## src/rtl/tff_step_gen_pkg.sv

```systemverilog
// Shared encodings for the T0 step generator: debounce FSM states, mode values
// and a counter-width helper used by both the debouncer and the prescaler.
package tff_step_gen_pkg;

  typedef enum logic [1:0] {
    IDLE         = 2'd0,
    PRESS_WAIT   = 2'd1,
    PRESSED      = 2'd2,
    RELEASE_WAIT = 2'd3
  } db_state_t;

  localparam logic MODE_MANUAL = 1'b0;
  localparam logic MODE_AUTO   = 1'b1;

  // Width of a counter that must hold 0..n-1, never narrower than one bit.
  function automatic int cnt_width(input int n);
    return (n > 1) ? $clog2(n) : 1;
  endfunction

endpackage

```

## src/rtl/tff_step_gen_btn_debounce.sv

```systemverilog
// Pushbutton synchroniser plus debounce FSM. Produces a registered debounced
// level and a combinational one-cycle press event on the accepting edge.
module btn_debounce
  import tff_step_gen_pkg::*;
#(
  parameter int SYNC_STAGES     = 2,
  parameter int DEBOUNCE_CYCLES = 16
) (
  input  logic       clk,
  input  logic       reset,
  input  logic       btn_in,
  output logic       btn_level,
  output logic       press_evt,
  output logic [1:0] state_dbg
);

  localparam int            CW      = cnt_width(DEBOUNCE_CYCLES);
  localparam logic [CW-1:0] CNT_MAX = CW'(DEBOUNCE_CYCLES - 1);
  localparam logic [CW-1:0] CNT_ONE = CW'(1);

  logic [SYNC_STAGES-1:0] sync_q;
  logic                   s;

  db_state_t     state_q, state_d;
  logic [CW-1:0] cnt_q, cnt_d;
  logic          level_q, level_d;

  assign s         = sync_q[SYNC_STAGES-1];
  assign btn_level = level_q;
  assign state_dbg = state_q;

  always_ff @(posedge clk) begin
    if (reset) begin
      sync_q  <= '0;
      state_q <= IDLE;
      cnt_q   <= '0;
      level_q <= 1'b0;
    end else begin
      sync_q  <= {sync_q[SYNC_STAGES-2:0], btn_in};
      state_q <= state_d;
      cnt_q   <= cnt_d;
      level_q <= level_d;
    end
  end

  // The count includes the sample that caused entry into a WAIT state, so the
  // transition fires after DEBOUNCE_CYCLES consecutive stable samples.
  always_comb begin
    state_d   = state_q;
    cnt_d     = cnt_q;
    level_d   = level_q;
    press_evt = 1'b0;
    case (state_q)
      IDLE: begin
        if (s) begin
          state_d = PRESS_WAIT;
          cnt_d   = CNT_ONE;
        end
      end
      PRESS_WAIT: begin
        if (!s) begin
          state_d = IDLE;
          cnt_d   = '0;
        end else if (cnt_q == CNT_MAX) begin
          state_d   = PRESSED;
          cnt_d     = '0;
          level_d   = 1'b1;
          press_evt = 1'b1;
        end else begin
          cnt_d = cnt_q + CNT_ONE;
        end
      end
      PRESSED: begin
        if (!s) begin
          state_d = RELEASE_WAIT;
          cnt_d   = CNT_ONE;
        end
      end
      RELEASE_WAIT: begin
        if (s) begin
          state_d = PRESSED;
          cnt_d   = '0;
        end else if (cnt_q == CNT_MAX) begin
          state_d = IDLE;
          cnt_d   = '0;
          level_d = 1'b0;
        end else begin
          cnt_d = cnt_q + CNT_ONE;
        end
      end
      default: begin
        state_d = IDLE;
        cnt_d   = '0;
      end
    endcase
  end

endmodule

```

## src/rtl/tff_step_gen.sv

```systemverilog
// Step-enable generator for the 2-bit T-flip-flop counter: debounced button
// pulses in manual mode, prescaled periodic pulses in auto mode.
module tff_step_gen
  import tff_step_gen_pkg::*;
#(
  parameter int SYNC_STAGES     = 2,
  parameter int DEBOUNCE_CYCLES = 16,
  parameter int PRESCALE        = 4
) (
  input  logic       clk,
  input  logic       reset,
  input  logic       btn_in,
  input  logic       mode,
  input  logic       run,
  output logic       t_out,
  output logic       btn_level,
  output logic [1:0] dbg_state
);

  localparam int            PW     = cnt_width(PRESCALE);
  localparam logic [PW-1:0] PS_MAX = PW'(PRESCALE - 1);
  localparam logic [PW-1:0] PS_ONE = PW'(1);

  logic          press_evt;
  logic          mode_q;
  logic [PW-1:0] ps_q;

  btn_debounce #(
    .SYNC_STAGES    (SYNC_STAGES),
    .DEBOUNCE_CYCLES(DEBOUNCE_CYCLES)
  ) u_debounce (
    .clk      (clk),
    .reset    (reset),
    .btn_in   (btn_in),
    .btn_level(btn_level),
    .press_evt(press_evt),
    .state_dbg(dbg_state)
  );

  // A mode change takes one quiet cycle: prescaler restarts and any press
  // event landing on that cycle is discarded.
  always_ff @(posedge clk) begin
    if (reset) begin
      mode_q <= MODE_MANUAL;
      ps_q   <= '0;
      t_out  <= 1'b0;
    end else begin
      mode_q <= mode;
      if (mode != mode_q) begin
        ps_q  <= '0;
        t_out <= 1'b0;
      end else if (mode == MODE_AUTO) begin
        if (!run) begin
          ps_q  <= '0;
          t_out <= 1'b0;
        end else if (ps_q == PS_MAX) begin
          ps_q  <= '0;
          t_out <= 1'b1;
        end else begin
          ps_q  <= ps_q + PS_ONE;
          t_out <= 1'b0;
        end
      end else begin
        ps_q  <= '0;
        t_out <= press_evt;
      end
    end
  end

endmodule

```

## config.mk

```make
export PLATFORM = ihp-sg13g2
export DESIGN_NAME = tff_step_gen
export DESIGN_NICKNAME = d
export VERILOG_FILES = /design/src/rtl/tff_step_gen_pkg.sv /design/src/rtl/tff_step_gen_btn_debounce.sv /design/src/rtl/tff_step_gen.sv
export SDC_FILE = /design/constraint.sdc
export NUM_CORES = 1
export LEC_CHECK = 0
export BUFFER_PORTS_ARGS = -buffer_cell sg13g2_buf_2
export CAP_MARGIN = 20
export CORE_AREA = 18 18 81 84
export CTS_BUF_LIST = sg13g2_buf_4
export CTS_CLUSTER_DIAMETER = 60
export DETAILED_ROUTE_END_ITERATION = 12
export DIE_AREA = 0 0 99 102
export SYNTH_ARGS = -nofsm -noshare
export SYNTH_HDL_FRONTEND = slang
export SYNTH_HIERARCHICAL = 1
export SYNTH_SLANG_ARGS = --single-unit
export TNS_END_PERCENT = 5
```

## constraint.sdc

```tcl
create_clock -name clk -period 1 [get_ports clk]
set_input_delay 0.05 -clock clk [delete_from_list [all_inputs] [get_ports clk]]
set_output_delay 0.05 -clock clk [all_outputs]
set_load 0.01 [all_outputs]
```

## ihp-sg13g2_excerpts/config.mk

```make
# From ihp-sg13g2/config.mk (excerpt)
# A value set with ?= is a default, which the design's own settings replace.
export DONT_USE_CELLS += \
sg13g2_lgcp_1 \
sg13g2_sighold \
sg13g2_slgcp_1 \
sg13g2_dfrbp_2
export IO_PLACER_V ?= Metal2
export IO_PLACER_H ?= Metal3
export CORE_MARGIN ?= 17.5
export PLACE_DENSITY ?= 0.65
export MIN_ROUTING_LAYER    ?= Metal2
export MAX_ROUTING_LAYER    ?= Metal5
```

## ihp-sg13g2_excerpts/tech.lef

```lef
# From ihp-sg13g2/lef/sg13g2_tech.lef (excerpt)
LAYER Metal2
  TYPE ROUTING ;
  DIRECTION VERTICAL ;
  PITCH 0.48 ;
  WIDTH 0.20 ;
END Metal2
LAYER Metal3
  TYPE ROUTING ;
  DIRECTION HORIZONTAL ;
  PITCH 0.42 ;
  WIDTH 0.20 ;
END Metal3
LAYER Metal4
  TYPE ROUTING ;
  DIRECTION VERTICAL ;
  PITCH 0.48 ;
  WIDTH 0.20 ;
END Metal4
LAYER Metal5
  TYPE ROUTING ;
  DIRECTION HORIZONTAL ;
  PITCH 0.42 ;
  WIDTH 0.20 ;
END Metal5
# From ihp-sg13g2/lef/sg13g2_stdcell.lef (excerpt)
SITE CoreSite
  CLASS CORE ;
  SIZE 0.48 BY 3.78 ;
END CoreSite
```

## ihp-sg13g2_excerpts/setRC.tcl

```tcl
# From ihp-sg13g2/setRC.tcl (excerpt)
# Resistance in kohm and capacitance in pF, per um of wire. Final timing uses extracted values instead.
set_layer_rc -layer Metal2 -resistance 2.53519E-03 -capacitance 1.69121E-04
set_layer_rc -layer Metal3 -resistance 1.54329E-03 -capacitance 1.82832E-04
set_layer_rc -layer Metal4 -resistance 6.31424E-04 -capacitance 1.66454E-04
set_layer_rc -layer Metal5 -resistance 6.84051E-04 -capacitance 8.57431E-05
set_wire_rc -signal -resistance 2.07259E-03 -capacitance 1.73072E-04
set_wire_rc -clock -resistance 2.48603E-03 -capacitance 1.44812E-04
```

## ihp-sg13g2_excerpts/cells.lib

```liberty
/* Excerpt of the cell library that the flow read, with its values unchanged. Cells: for some kinds
   of gate, the type with the most instances after synthesis of the first run. It also covers part
   of the worst setup path after synthesis of the first run. Delay tables are given for some arcs of
   that path, cut to the rows and columns near its slews and loads. The other tables are samples,
   cut to their first index points. Other cells, attributes and tables are omitted. */
/* ihp-sg13g2/lib/sg13g2_stdcell_typ_1p20V_25C.lib */
library (sg13g2_stdcell_typ_1p20V_25C) {
  delay_model : table_lookup;
  capacitive_load_unit (1,pf);
  leakage_power_unit : "1pW";
  time_unit : "1ns";
  voltage_unit : "1V";
  input_threshold_pct_fall : 50;
  input_threshold_pct_rise : 50;
  nom_temperature : 25;
  nom_voltage : 1.2;
  output_threshold_pct_fall : 50;
  output_threshold_pct_rise : 50;
  slew_lower_threshold_pct_fall : 20;
  slew_lower_threshold_pct_rise : 20;
  slew_upper_threshold_pct_fall : 80;
  slew_upper_threshold_pct_rise : 80;
  operating_conditions (sg13g2_stdcell_typ_1p20V_25C) {
    process : 1;
    temperature : 25;
    voltage : 1.2;
  }
  power_lut_template (POWER_7x7ds1) {
    variable_1 : input_transition_time;
    variable_2 : total_output_net_capacitance;
  }
  lu_table_template (TIMING_DELAY_7x7ds1) {
    variable_1 : input_net_transition;
    variable_2 : total_output_net_capacitance;
  }
  power_lut_template (passive_POWER_7x1ds1) {
    variable_1 : input_transition_time;
  }
  cell (sg13g2_and4_1) {
    area : 14.5152;
    pin (X) {
      direction : "output";
      function : "(A*B*C*D)";
      max_capacitance : 0.3;
      timing () {
        related_pin : "D";
        timing_sense : positive_unate;
        timing_type : combinational;
        cell_rise (TIMING_DELAY_7x7ds1) {
          index_1 ("0.0186, 0.0966, 0.174");
          index_2 ("0.001, 0.0234, 0.039");
          values ( \
            "0.139669, 0.222515, 0.268042", \
            "0.167619, 0.250848, 0.296248", \
            "0.188147, 0.272422, 0.317811" \
          );
        }
      }
    }
    pin (A) {
      direction : "input";
      capacitance : 0.00236977;
      rise_capacitance : 0.0023564;
      fall_capacitance : 0.00238314;
    }
    pin (B) {
      direction : "input";
      capacitance : 0.00249579;
      rise_capacitance : 0.00253026;
      fall_capacitance : 0.00246131;
    }
    pin (C) {
      direction : "input";
      capacitance : 0.00249119;
      rise_capacitance : 0.00253497;
      fall_capacitance : 0.00244741;
    }
    pin (D) {
      direction : "input";
      capacitance : 0.00249915;
      rise_capacitance : 0.00255237;
      fall_capacitance : 0.00244592;
    }
  }
  cell (sg13g2_dfrbpq_1) {
    area : 48.9888;
    cell_leakage_power : 510.516;
    pin (Q) {
      direction : "output";
      function : "IQ";
      max_capacitance : 0.3;
      timing () {
        related_pin : "CLK";
        timing_sense : non_unate;
        timing_type : rising_edge;
        cell_rise (TIMING_DELAY_7x7ds1) {
          index_1 ("0.0186, 0.0966");
          index_2 ("0.001, 0.0234");
          values ( \
            "0.156312, 0.221556", \
            "0.193883, 0.259702" \
          );
        }
      }
    }
    pin (CLK) {
      direction : "input";
      capacitance : 0.00276968;
      rise_capacitance : 0.00296935;
      fall_capacitance : 0.00253673;
      internal_power () {
        rise_power (passive_POWER_7x1ds1) {
          index_1 ("0.0186, 0.0966");
          values ( \
            "0.0110468, 0.0106605" \
          );
        }
      }
    }
    pin (D) {
      direction : "input";
      capacitance : 0.00141962;
      rise_capacitance : 0.00140953;
      fall_capacitance : 0.00142972;
    }
    pin (RESET_B) {
      direction : "input";
      capacitance : 0.00508666;
      rise_capacitance : 0.00509659;
      fall_capacitance : 0.00507838;
    }
    ff (IQ,IQN) {
      clear : "RESET_B'";
      clocked_on : "CLK";
      next_state : "D";
    }
  }
  cell (sg13g2_mux2_1) {
    area : 18.144;
    pin (X) {
      direction : "output";
      function : "(!S*A0)+(S*A1)";
      max_capacitance : 0.3;
      timing () {
        related_pin : "A0";
        timing_sense : positive_unate;
        timing_type : combinational;
        cell_fall (TIMING_DELAY_7x7ds1) {
          index_1 ("0.0186, 0.0966, 0.174");
          index_2 ("0.001, 0.0234");
          values ( \
            "0.0971854, 0.171616", \
            "0.128783, 0.204304", \
            "0.152721, 0.23051" \
          );
        }
      }
    }
    pin (A0) {
      direction : "input";
      capacitance : 0.00278055;
      rise_capacitance : 0.00282301;
      fall_capacitance : 0.00273808;
    }
    pin (A1) {
      direction : "input";
      capacitance : 0.00288461;
      rise_capacitance : 0.0029269;
      fall_capacitance : 0.00284232;
    }
    pin (S) {
      direction : "input";
      capacitance : 0.00505031;
      rise_capacitance : 0.00509659;
      fall_capacitance : 0.00500403;
    }
  }
  cell (sg13g2_nand2b_1) {
    area : 9.072;
    pin (Y) {
      direction : "output";
      function : "!(!A_N*B)";
      max_capacitance : 0.3;
      timing () {
        related_pin : "B";
        timing_sense : negative_unate;
        timing_type : combinational;
        cell_fall (TIMING_DELAY_7x7ds1) {
          index_1 ("0.0186, 0.0966");
          index_2 ("0.001, 0.0234, 0.039");
          values ( \
            "0.0378554, 0.132506, 0.196462", \
            "0.0611691, 0.167966, 0.232847" \
          );
        }
      }
    }
    pin (A_N) {
      direction : "input";
      capacitance : 0.00224218;
      rise_capacitance : 0.0022721;
      fall_capacitance : 0.00221226;
    }
    pin (B) {
      direction : "input";
      capacitance : 0.00302537;
      rise_capacitance : 0.00314371;
      fall_capacitance : 0.00290704;
    }
  }
  cell (sg13g2_nor2_1) {
    area : 7.2576;
    cell_leakage_power : 82.9235;
    pin (Y) {
      direction : "output";
      function : "!(A+B)";
      max_capacitance : 0.3;
      timing () {
        related_pin : "B";
        timing_sense : negative_unate;
        timing_type : combinational;
        cell_rise (TIMING_DELAY_7x7ds1) {
          index_1 ("0.0186, 0.0966");
          index_2 ("0.001, 0.0234");
          values ( \
            "0.0354437, 0.167884", \
            "0.0583183, 0.203188" \
          );
        }
      }
      internal_power () {
        related_pin : "B";
        rise_power (POWER_7x7ds1) {
          index_1 ("0.0186, 0.0966");
          index_2 ("0.001, 0.0234");
          values ( \
            "0.00214703, 0.00254861", \
            "0.00206685, 0.00230515" \
          );
        }
      }
    }
    pin (A) {
      direction : "input";
      capacitance : 0.00304068;
      rise_capacitance : 0.00301218;
      fall_capacitance : 0.00306918;
    }
    pin (B) {
      direction : "input";
      capacitance : 0.00291906;
      rise_capacitance : 0.00299277;
      fall_capacitance : 0.00284534;
    }
  }
  cell (sg13g2_o21ai_1) {
    area : 9.072;
    cell_leakage_power : 126.64;
    pin (Y) {
      direction : "output";
      function : "!((A1+A2)*B1)";
      max_capacitance : 0.3;
    }
    pin (A1) {
      direction : "input";
      capacitance : 0.00337155;
      rise_capacitance : 0.00346418;
      fall_capacitance : 0.00327892;
    }
    pin (A2) {
      direction : "input";
      capacitance : 0.0033406;
      rise_capacitance : 0.00352754;
      fall_capacitance : 0.00315366;
    }
    pin (B1) {
      direction : "input";
      capacitance : 0.00320963;
      rise_capacitance : 0.00329962;
      fall_capacitance : 0.00311964;
    }
  }
}
```

## Cells and area after synthesis of the first run, for the excerpt's cell types

Instances and area:

| library cell | number | area of all instances (um^2) |
|---|---|---|
| dfrbpq_1 | 13 | 636.9 |
| nor2_1 | 9 | 65.3 |
| o21ai_1 | 5 | 45.4 |
| mux2_1 | 1 | 18.1 |
| and4_1 | 1 | 14.5 |
| nand2b_1 | 1 | 9.1 |
| types not in the excerpt (16) | 30 | 295.7 |
| all cells | 60 | 1085.0 |

## Worst setup path after synthesis of the first run, arc by arc

No wires, ideal clock.

| start of the path | value |
|---|---|
| path kind | register -> register |
| clock arrival at the launching flip-flop | 0.0000 ns |

Arcs:

| library cell | timing arc | edges | input slew (ns) | fanout | load (pF) | arc delay (ns) |
|---|---|---|---|---|---|---|
| dfrbpq_1 | CLK -> Q | rise -> rise | 0.0000 | 6 | 0.0180 | 0.1966 |
| and3_2 | A -> X | rise -> rise | 0.0822 | 4 | 0.0117 | 0.1612 |
| and4_1 | D -> X | rise -> rise | 0.0514 | 3 | 0.0091 | 0.1813 |
| and2_1 | B -> X | rise -> rise | 0.0626 | 1 | 0.0031 | 0.0949 |
| nand2b_1 | B -> Y | rise -> fall | 0.0280 | 1 | 0.0027 | 0.0481 |
| mux2_1 | A0 -> X | fall -> fall | 0.0323 | 1 | 0.0028 | 0.1089 |
| nor2_1 | B -> Y | fall -> rise | 0.0360 | 1 | 0.0014 | 0.0430 |

| end of the path | value |
|---|---|
| arrival time | 0.8341 ns |
| data required time | 0.8797 ns |
| slack | 0.0456 ns |

==> flow_metrics.py, run 1 <==
metrics = {
    "layout": {
        "mostFrequentLayoutCell": "tiehi",
        "instances_no_fill": 86,
        "fin_area_mm2": 0.00131,
        "fillers": 267,
        "fin_nets": 92,
        "n_antenna_cell": 0,
        "drive_gt1_frac": 0.163,
        "area_growth_pct": 20.7,
        "mostFrequentLayoutCells": "tiehi (13), dfrbpq_1 (12), nor2_1 (9)",
    },
    "detailed_routing": {
        "wl_mm": 1.54,
        "wire_per_inst_um": 17.9,
        "drcViolationCount": 0,
        "drt_first_pass_iters": 3,
        "drtIter0Drc": 14,
        "vias_per_cell": 5.09,
        "num_vias": 438,
        "postRouteAntennaNets": 0,
    },
    "floorplan": {
        "rows": 17,
        "io-pin-count": 9,
        "fp.dieW_um": 99,
        "die-area_mm2": 0.0101,
        "start_util": 0.271,
        "chipHeight_um": 102,
        "tap_cells": 0,
        "coreArea_mm2": 0.00401,
    },
    "power_and_ir_drop": {
        "power.density_mw_per_mm2": 744,
        "leakagePower_nw": 173,
        "vdd_ir_drop_max_uv": 3880,
        "power_frac_clock": 0.220,
        "p_sw_uw": 128,
        "sw_frac_of_total": 0.132,
        "combPwrFrac": 0.039,
        "p_int_uw": 847,
        "power_frac_seq": 0.741,
    },
    "setup_path": {
        "critical_path.slowest_cell": "dfrbpq_2",
        "critPathLaunchType": "register",
        "crit_path_max_fanout": 4,
        "worstSetupPathType": "reg -> reg",
        "crit_path_start": "u_debounce/cnt_q[1]",
        "rr_worst_depth": 6,
        "ff2ff_setup_slack_ns": 0.07,
        "critical_path_required_ns": 1.05,
        "path_cells": "and3_2 > and4_1 > and2_1 > nand2b_1 > mux2_1 > nor2_1",
        "arrival_ns": 0.99,
        "rr_startpoint": "u_debounce/cnt_q[1]",
        "worst_setup_path_end_kind": "register",
        "cpPeakStageDelay_ns": 0.20,
        "worst_r2r_endpoint": "t_out",
    },
    "synth": {
        "yosysSeqAreaShare": 0.587,
        "synth-seq-cells": 13,
        "syn_avg_cell_area_um2": 18.1,
        "yosysWarnings": 4,
        "synth_cells": 60,
        "ys_types": 22,
        "synth_area_mm2": 0.00109,
    },
    "grt": {
        "grt_pass1_vias": 439,
        "track_usage": 0.0230,
        "grt_first_pass_wirelength_mm": 2.52,
        "antenna_found_initial": 0,
        "grt_max_degree": 8,
        "grt_overflow": 0,
    },
    "place": {
        "dp_cells": 82,
        "port_buffers": 8,
        "dpl.hpwl_mm": 1.21,
        "gp_congestion": 0.453,
        "placed_area_mm2": 0.00126,
        "dpl_worst_slack_ns": 0.0425,
    },
    "timing": {
        "finalWorstSetupSlack_ns": 0.0652,
        "finalHoldViolations": 0,
        "final-max-slew-violation-count": 0,
        "fmax_mhz": 1070,
        "period_share": 0.935,
        "min_period_ns": 0.935,
        "finalSetupViolations": 0,
        "rsz0062_at_grt": "false",
        "finClkSkew_ns": 0.000376,
        "tns_ns": 0,
        "worst_slew_pin_slew_ns": 0.202,
        "drv_fanout": 0,
        "relSlewSlack": 0.920,
        "hold_ws_ns": 0.0263,
    },
    "clock_tree": {
        "cts-root-buf": "buf_4",
        "clock-sinks": 13,
        "cts_tree": "built",
        "cts.htree.levels": 1,
        "cts_setup_buffers": 0,
        "cts_made_buffers": 3,
        "clk_path_buf_depth": 2,
        "insertion_delay_ns": 0.17,
        "path_clk_slew_ns": 0.04,
    },
    "min_path": {
        "hold_path_startpoint": "btn_in",
        "min_path_cells": 2,
        "min_to": "u_debounce/sync_q[0]",
        "hold_path_class": "in -> reg",
    },
    "run": {
        "maxCapViolCount": 0,
    },
    "run_status": {
        "status": "finished clean",
    },
}
==> metal layers <==
metal,wire length (um),GRT usage
Metal3,601,0.0338
Metal5,0,0
Metal4,5,0
Metal2,936,0.0611
==> flip-flops by register name, summed over array words and instances (netlist names) <==
signal and flops:
mode_q 1, ps_q 2, t_out 1, u_debounce/btn_level 1, u_debounce/cnt_q 4, u_debounce/state_dbg 2, u_debounce/sync_q 2
==> worst max-delay path by stage <==
stage / end / slack, ns / depth (start not counted)
after global placement: t_out / 0.06 / 6
after detailed placement: t_out / 0.04 / 6
after global routing: u_debounce/cnt_q[3] / 0.002 / 4
after CTS: t_out / 0.02 / 6
final: t_out / 0.07 / 6
after floorplan: t_out / 0.05 / 6
==> cells by family after synthesis <==
group	count (synthesis)	share of synthesized area
and+or+nand+nor	27	0.227
DFF	13	0.587
AOI/OAI and AO/OA	10	0.0853
xor gates and xnor gates	4	0.0535
buffers and inverters	3	0.0167
other	2	0.0134
muxes	1	0.0167
==> cell usage after synthesis <==
cell,n,share of area
a21oi_1,4,0.033
o21ai_1,5,0.042
and4_1,1,0.013
mux2_1,1,0.017
nand3b_1,2,0.023
and3_2,1,0.012
inv_1,2,0.010
nand3_1,2,0.017
dfrbpq_1,13,0.59
tiehi,2,0.013
nor2b_2,1,0.012
nand2b_1,1,0.0084
nor3_1,2,0.017
a22oi_1,1,0.010
nand2_1,2,0.013
xnor2_1,3,0.040
buf_1,1,0.0067
xor2_1,1,0.013
nor2_1,9,0.060
and2_1,2,0.017
nand4_1,1,0.010
nor2b_1,3,0.025
==> power groups by stage <==
stage | logic [mW] | registers [mW] | clock network [mW]
after floorplan | 0.0215 | 0.732 | 0
after global placement | 0.0374 | 0.731 | 0
after detailed placement | 0.0380 | 0.731 | 0
after CTS | 0.0382 | 0.722 | 0.223
after global routing | 0.0429 | 0.722 | 0.245
final | 0.0384 | 0.722 | 0.214
==> worst max-delay path, delay by kind of cell (launching register included) <==
family	cells	cell delay, ns
muxes	1	0.11
DFF	1	0.20
and+or+nand+nor	5	0.50
==> what timing repair did <==
| item | CTS | global route |
|---|---|---|
| gates resized for setup | 0 | 1 |
| endpoints found under the setup margin | 0 | 3 |
| hold buffers | 0 | 0 |
| endpoints found under the hold margin | 0 | 0 |
==> layout make-up <==
type                            instances  area, um2  share of cell area
Timing Repair Buffer                   12        102              0.0776
Clock buffer                            3       43.5              0.0332
Tie cell                               13       94.3              0.0720
Sequential cell                        13        639               0.488
Multi-Input combinational cell         42        415               0.317
Inverter                                2       10.9             0.00831
Clock inverter                          1       5.44             0.00416
==> per-stage QoR <==
step	util	power (mW)
floorplan	-	0.753
global placement	0.314	0.768
detailed placement	0.314	0.769
CTS	0.326	0.983
global route	0.327	1.01
finish	0.327	0.975
No activity file was read; power rests on OpenSTA's default activity.
==> run 2, diff against run 1 <==
GPL_ROUTABILITY_DRIVEN = 0   (was default)
MAX_ROUTING_LAYER = Metal4   (was default)
SYNTH_HIERARCHICAL = default   (was 1)
==> flow_metrics.py, run 2 <==
metrics = {
    "run_status": {
        "status": "finished clean",
    },
    "synth": {
        "yosysTopAreaCell": "dfrbpq_1",
        "synth_area_leaders": "dfrbpq_1 (60%), nor2_1 (4.1%), xnor2_1 (4.1%), a21oi_1 (3.4%), nor2b_1 (3.4%)",
        "synth-xor-area-share": 0.0545,
        "muxShareOfSynthArea": 0,
        "synth_top_area_share": 0.598,
        "yosys.area_share.simple": 0.215,
        "synth_compound_area_frac": 0.104,
        "synth_comb_area_leader": "simple AND/OR/NAND/NOR gates",
        "synth_common_cells": "dfrbpq_1 (13), nor2_1 (6)",
        "ys_types": 21,
        "yosysWarnings": 1,
        "synth_cells": 58,
        "syn_avg_cell_area_um2": 18.4,
        "ys.flop_type": "dfrbpq_1",
        "synth-seq-cells": 13,
        "yosys.cell_count.top_type": "dfrbpq_1",
        "yosysSeqAreaShare": 0.598,
        "synth_area_mm2": 0.00107,
    },
    "run": {
        "maxCapViolCount": 0,
    },
    "place": {
        "dp_cells": 80,
        "dpl.hpwl_mm": 1.21,
        "port_buffers": 8,
        "placed_area_mm2": 0.00124,
    },
    "timing": {
        "min_period_ns": 0.933,
        "relSlewSlack": 0.919,
        "worst_slew_pin_slew_ns": 0.204,
        "period_share": 0.933,
        "rsz0062_at_grt": "false",
        "final-max-slew-violation-count": 0,
        "drv_fanout": 0,
        "finalSetupViolations": 0,
        "fmax_mhz": 1070,
        "tns_ns": 0,
        "finClkSkew_ns": 0.00177,
        "finalHoldViolations": 0,
    },
    "layout": {
        "largest_reg_flops": 4,
        "fin_nets": 90,
        "instances_no_fill": 84,
        "drive_gt1_frac": 0.155,
        "n_antenna_cell": 0,
        "area_growth_pct": 21.0,
        "fin_area_mm2": 0.00129,
        "top_register": "u_debounce.cnt_q",
        "mostFrequentLayoutCells": "dfrbpq_1 (13), tiehi (13), buf_2 (8)",
    },
    "clock_tree": {
        "clk_path_buf_depth": 2,
        "cts_setup_buffers": 0,
        "cts.htree.levels": 1,
        "cts_hold_buffers": 0,
        "cts-root-buf": "buf_4",
        "cts_made_buffers": 3,
        "cts_tree": "built",
        "path_clk_slew_ns": 0.05,
        "post_cts_resized": 0,
        "insertion_delay_ns": 0.17,
        "clock-sinks": 13,
    },
    "setup_path": {
        "rr_startpoint": "u_debounce.cnt_q[1]",
        "ff2ff_setup_slack_ns": 0.07,
        "rr_worst_depth": 4,
        "critPathLaunchType": "register",
        "worstSetupPathType": "reg -> reg",
        "worst_setup_path_end_kind": "register",
        "crit_path_max_fanout": 4,
        "worst_r2r_endpoint": "t_out",
        "critical_path_required_ns": 1.05,
        "arrival_ns": 0.98,
    },
    "power_and_ir_drop": {
        "power.density_mw_per_mm2": 760,
        "vdd_ir_drop_max_uv": 1750,
        "leakagePower_nw": 173,
    },
    "grt": {
        "track_usage": 0.0331,
        "grt_max_degree": 8,
        "grt_overflow": 0,
        "antenna_found_initial": 0,
        "grt_pass1_vias": 473,
        "grt_first_pass_wirelength_mm": 2.49,
    },
    "detailed_routing": {
        "wl_mm": 1.50,
        "num_vias": 445,
        "vias_per_cell": 5.30,
        "drcViolationCount": 0,
        "drtIter0Drc": 57,
        "postRouteAntennaNets": 0,
        "wire_per_inst_um": 17.9,
        "drt_first_pass_iters": 4,
    },
    "floorplan": {
        "fp.dieW_um": 99,
        "rows": 17,
        "tap_cells": 0,
        "chipHeight_um": 102,
        "io-pin-count": 9,
        "start_util": 0.266,
        "die-area_mm2": 0.0101,
        "coreArea_mm2": 0.00401,
    },
    "min_path": {
        "min_path_cells": 2,
        "hold_path_startpoint": "reset",
        "hold_path_class": "in -> reg",
        "min_to": "u_debounce.sync_q[0]",
    },
}
==> run 2: area by class of cell <==
class / instances / area, um2
timing repair buffer: 11 / 94.3
tie: 13 / 94.3
fill: 275 / 2720
multi-input combinational: 40 / 397
clock buffer: 3 / 43.5
inverter: 3 / 16.3
sequential: 13 / 637
clock inverter: 1 / 5.44
==> run 2: power by group <==
group | switching (mW) | internal, mW | total (mW)
registers | 0.00554 | 0.716 | 0.721
clock network | 0.106 | 0.114 | 0.220
logic | 0.0216 | 0.0158 | 0.0374
==> run 2: cells by family after synthesis <==
group,after synthesis
and+or+nand+nor,25
DFF,13
xor gates and xnor gates,4
other,1
AOI/OAI and AO/OA,11
buffers and inverters,4
==> run 2: worst max path at each step <==
| stage | start | end | slack [ns] | depth (start not counted) |
|---|---|---|---|---|
| 2_1_floorplan | u_debounce.cnt_q[0] | t_out | 0.12 | 4 |
| 3_3_place_gp | u_debounce.cnt_q[1] | t_out | 0.09 | 4 |
| 3_5_place_dp | u_debounce.cnt_q[1] | t_out | 0.06 | 4 |
| 4_1_cts | u_debounce.cnt_q[1] | t_out | 0.04 | 4 |
| 5_1_grt | u_debounce.cnt_q[1] | t_out | 0.006 | 4 |
| 6_report | u_debounce.cnt_q[1] | t_out | 0.07 | 4 |
==> run 2: worst max-delay path, stage by stage, from the launching register on <==
cell      delay (ns)
dfrbpq_1        0.21
and3_2          0.17
nand4_1         0.16
or4_1           0.21
a21oi_2         0.06
==> run 2: metrics by stage <==
step           worst slack, ns   util  total power, mW  hold slack (ns)
2_1_floorplan            0.115      -            0.753            0.111
3_3_place_gp            0.0917  0.309            0.768            0.201
3_5_place_dp            0.0647  0.309            0.768            0.201
4_1_cts                 0.0424  0.321            0.991          0.00933
5_1_grt                0.00570  0.321             1.01          0.00717
6_report                0.0670  0.321            0.979           0.0122
==> run 2: per-layer routing <==
| layer | up-vias | wire, um | global-route usage |
|---|---|---|---|
| Metal5 | - | 0 | - |
| Metal4 | 0 | 93 | 0 |
| Metal3 | 15 | 712 | 0.0386 |
| Metal2 | 183 | 698 | 0.0592 |
| Metal1 | 247 | - | - |
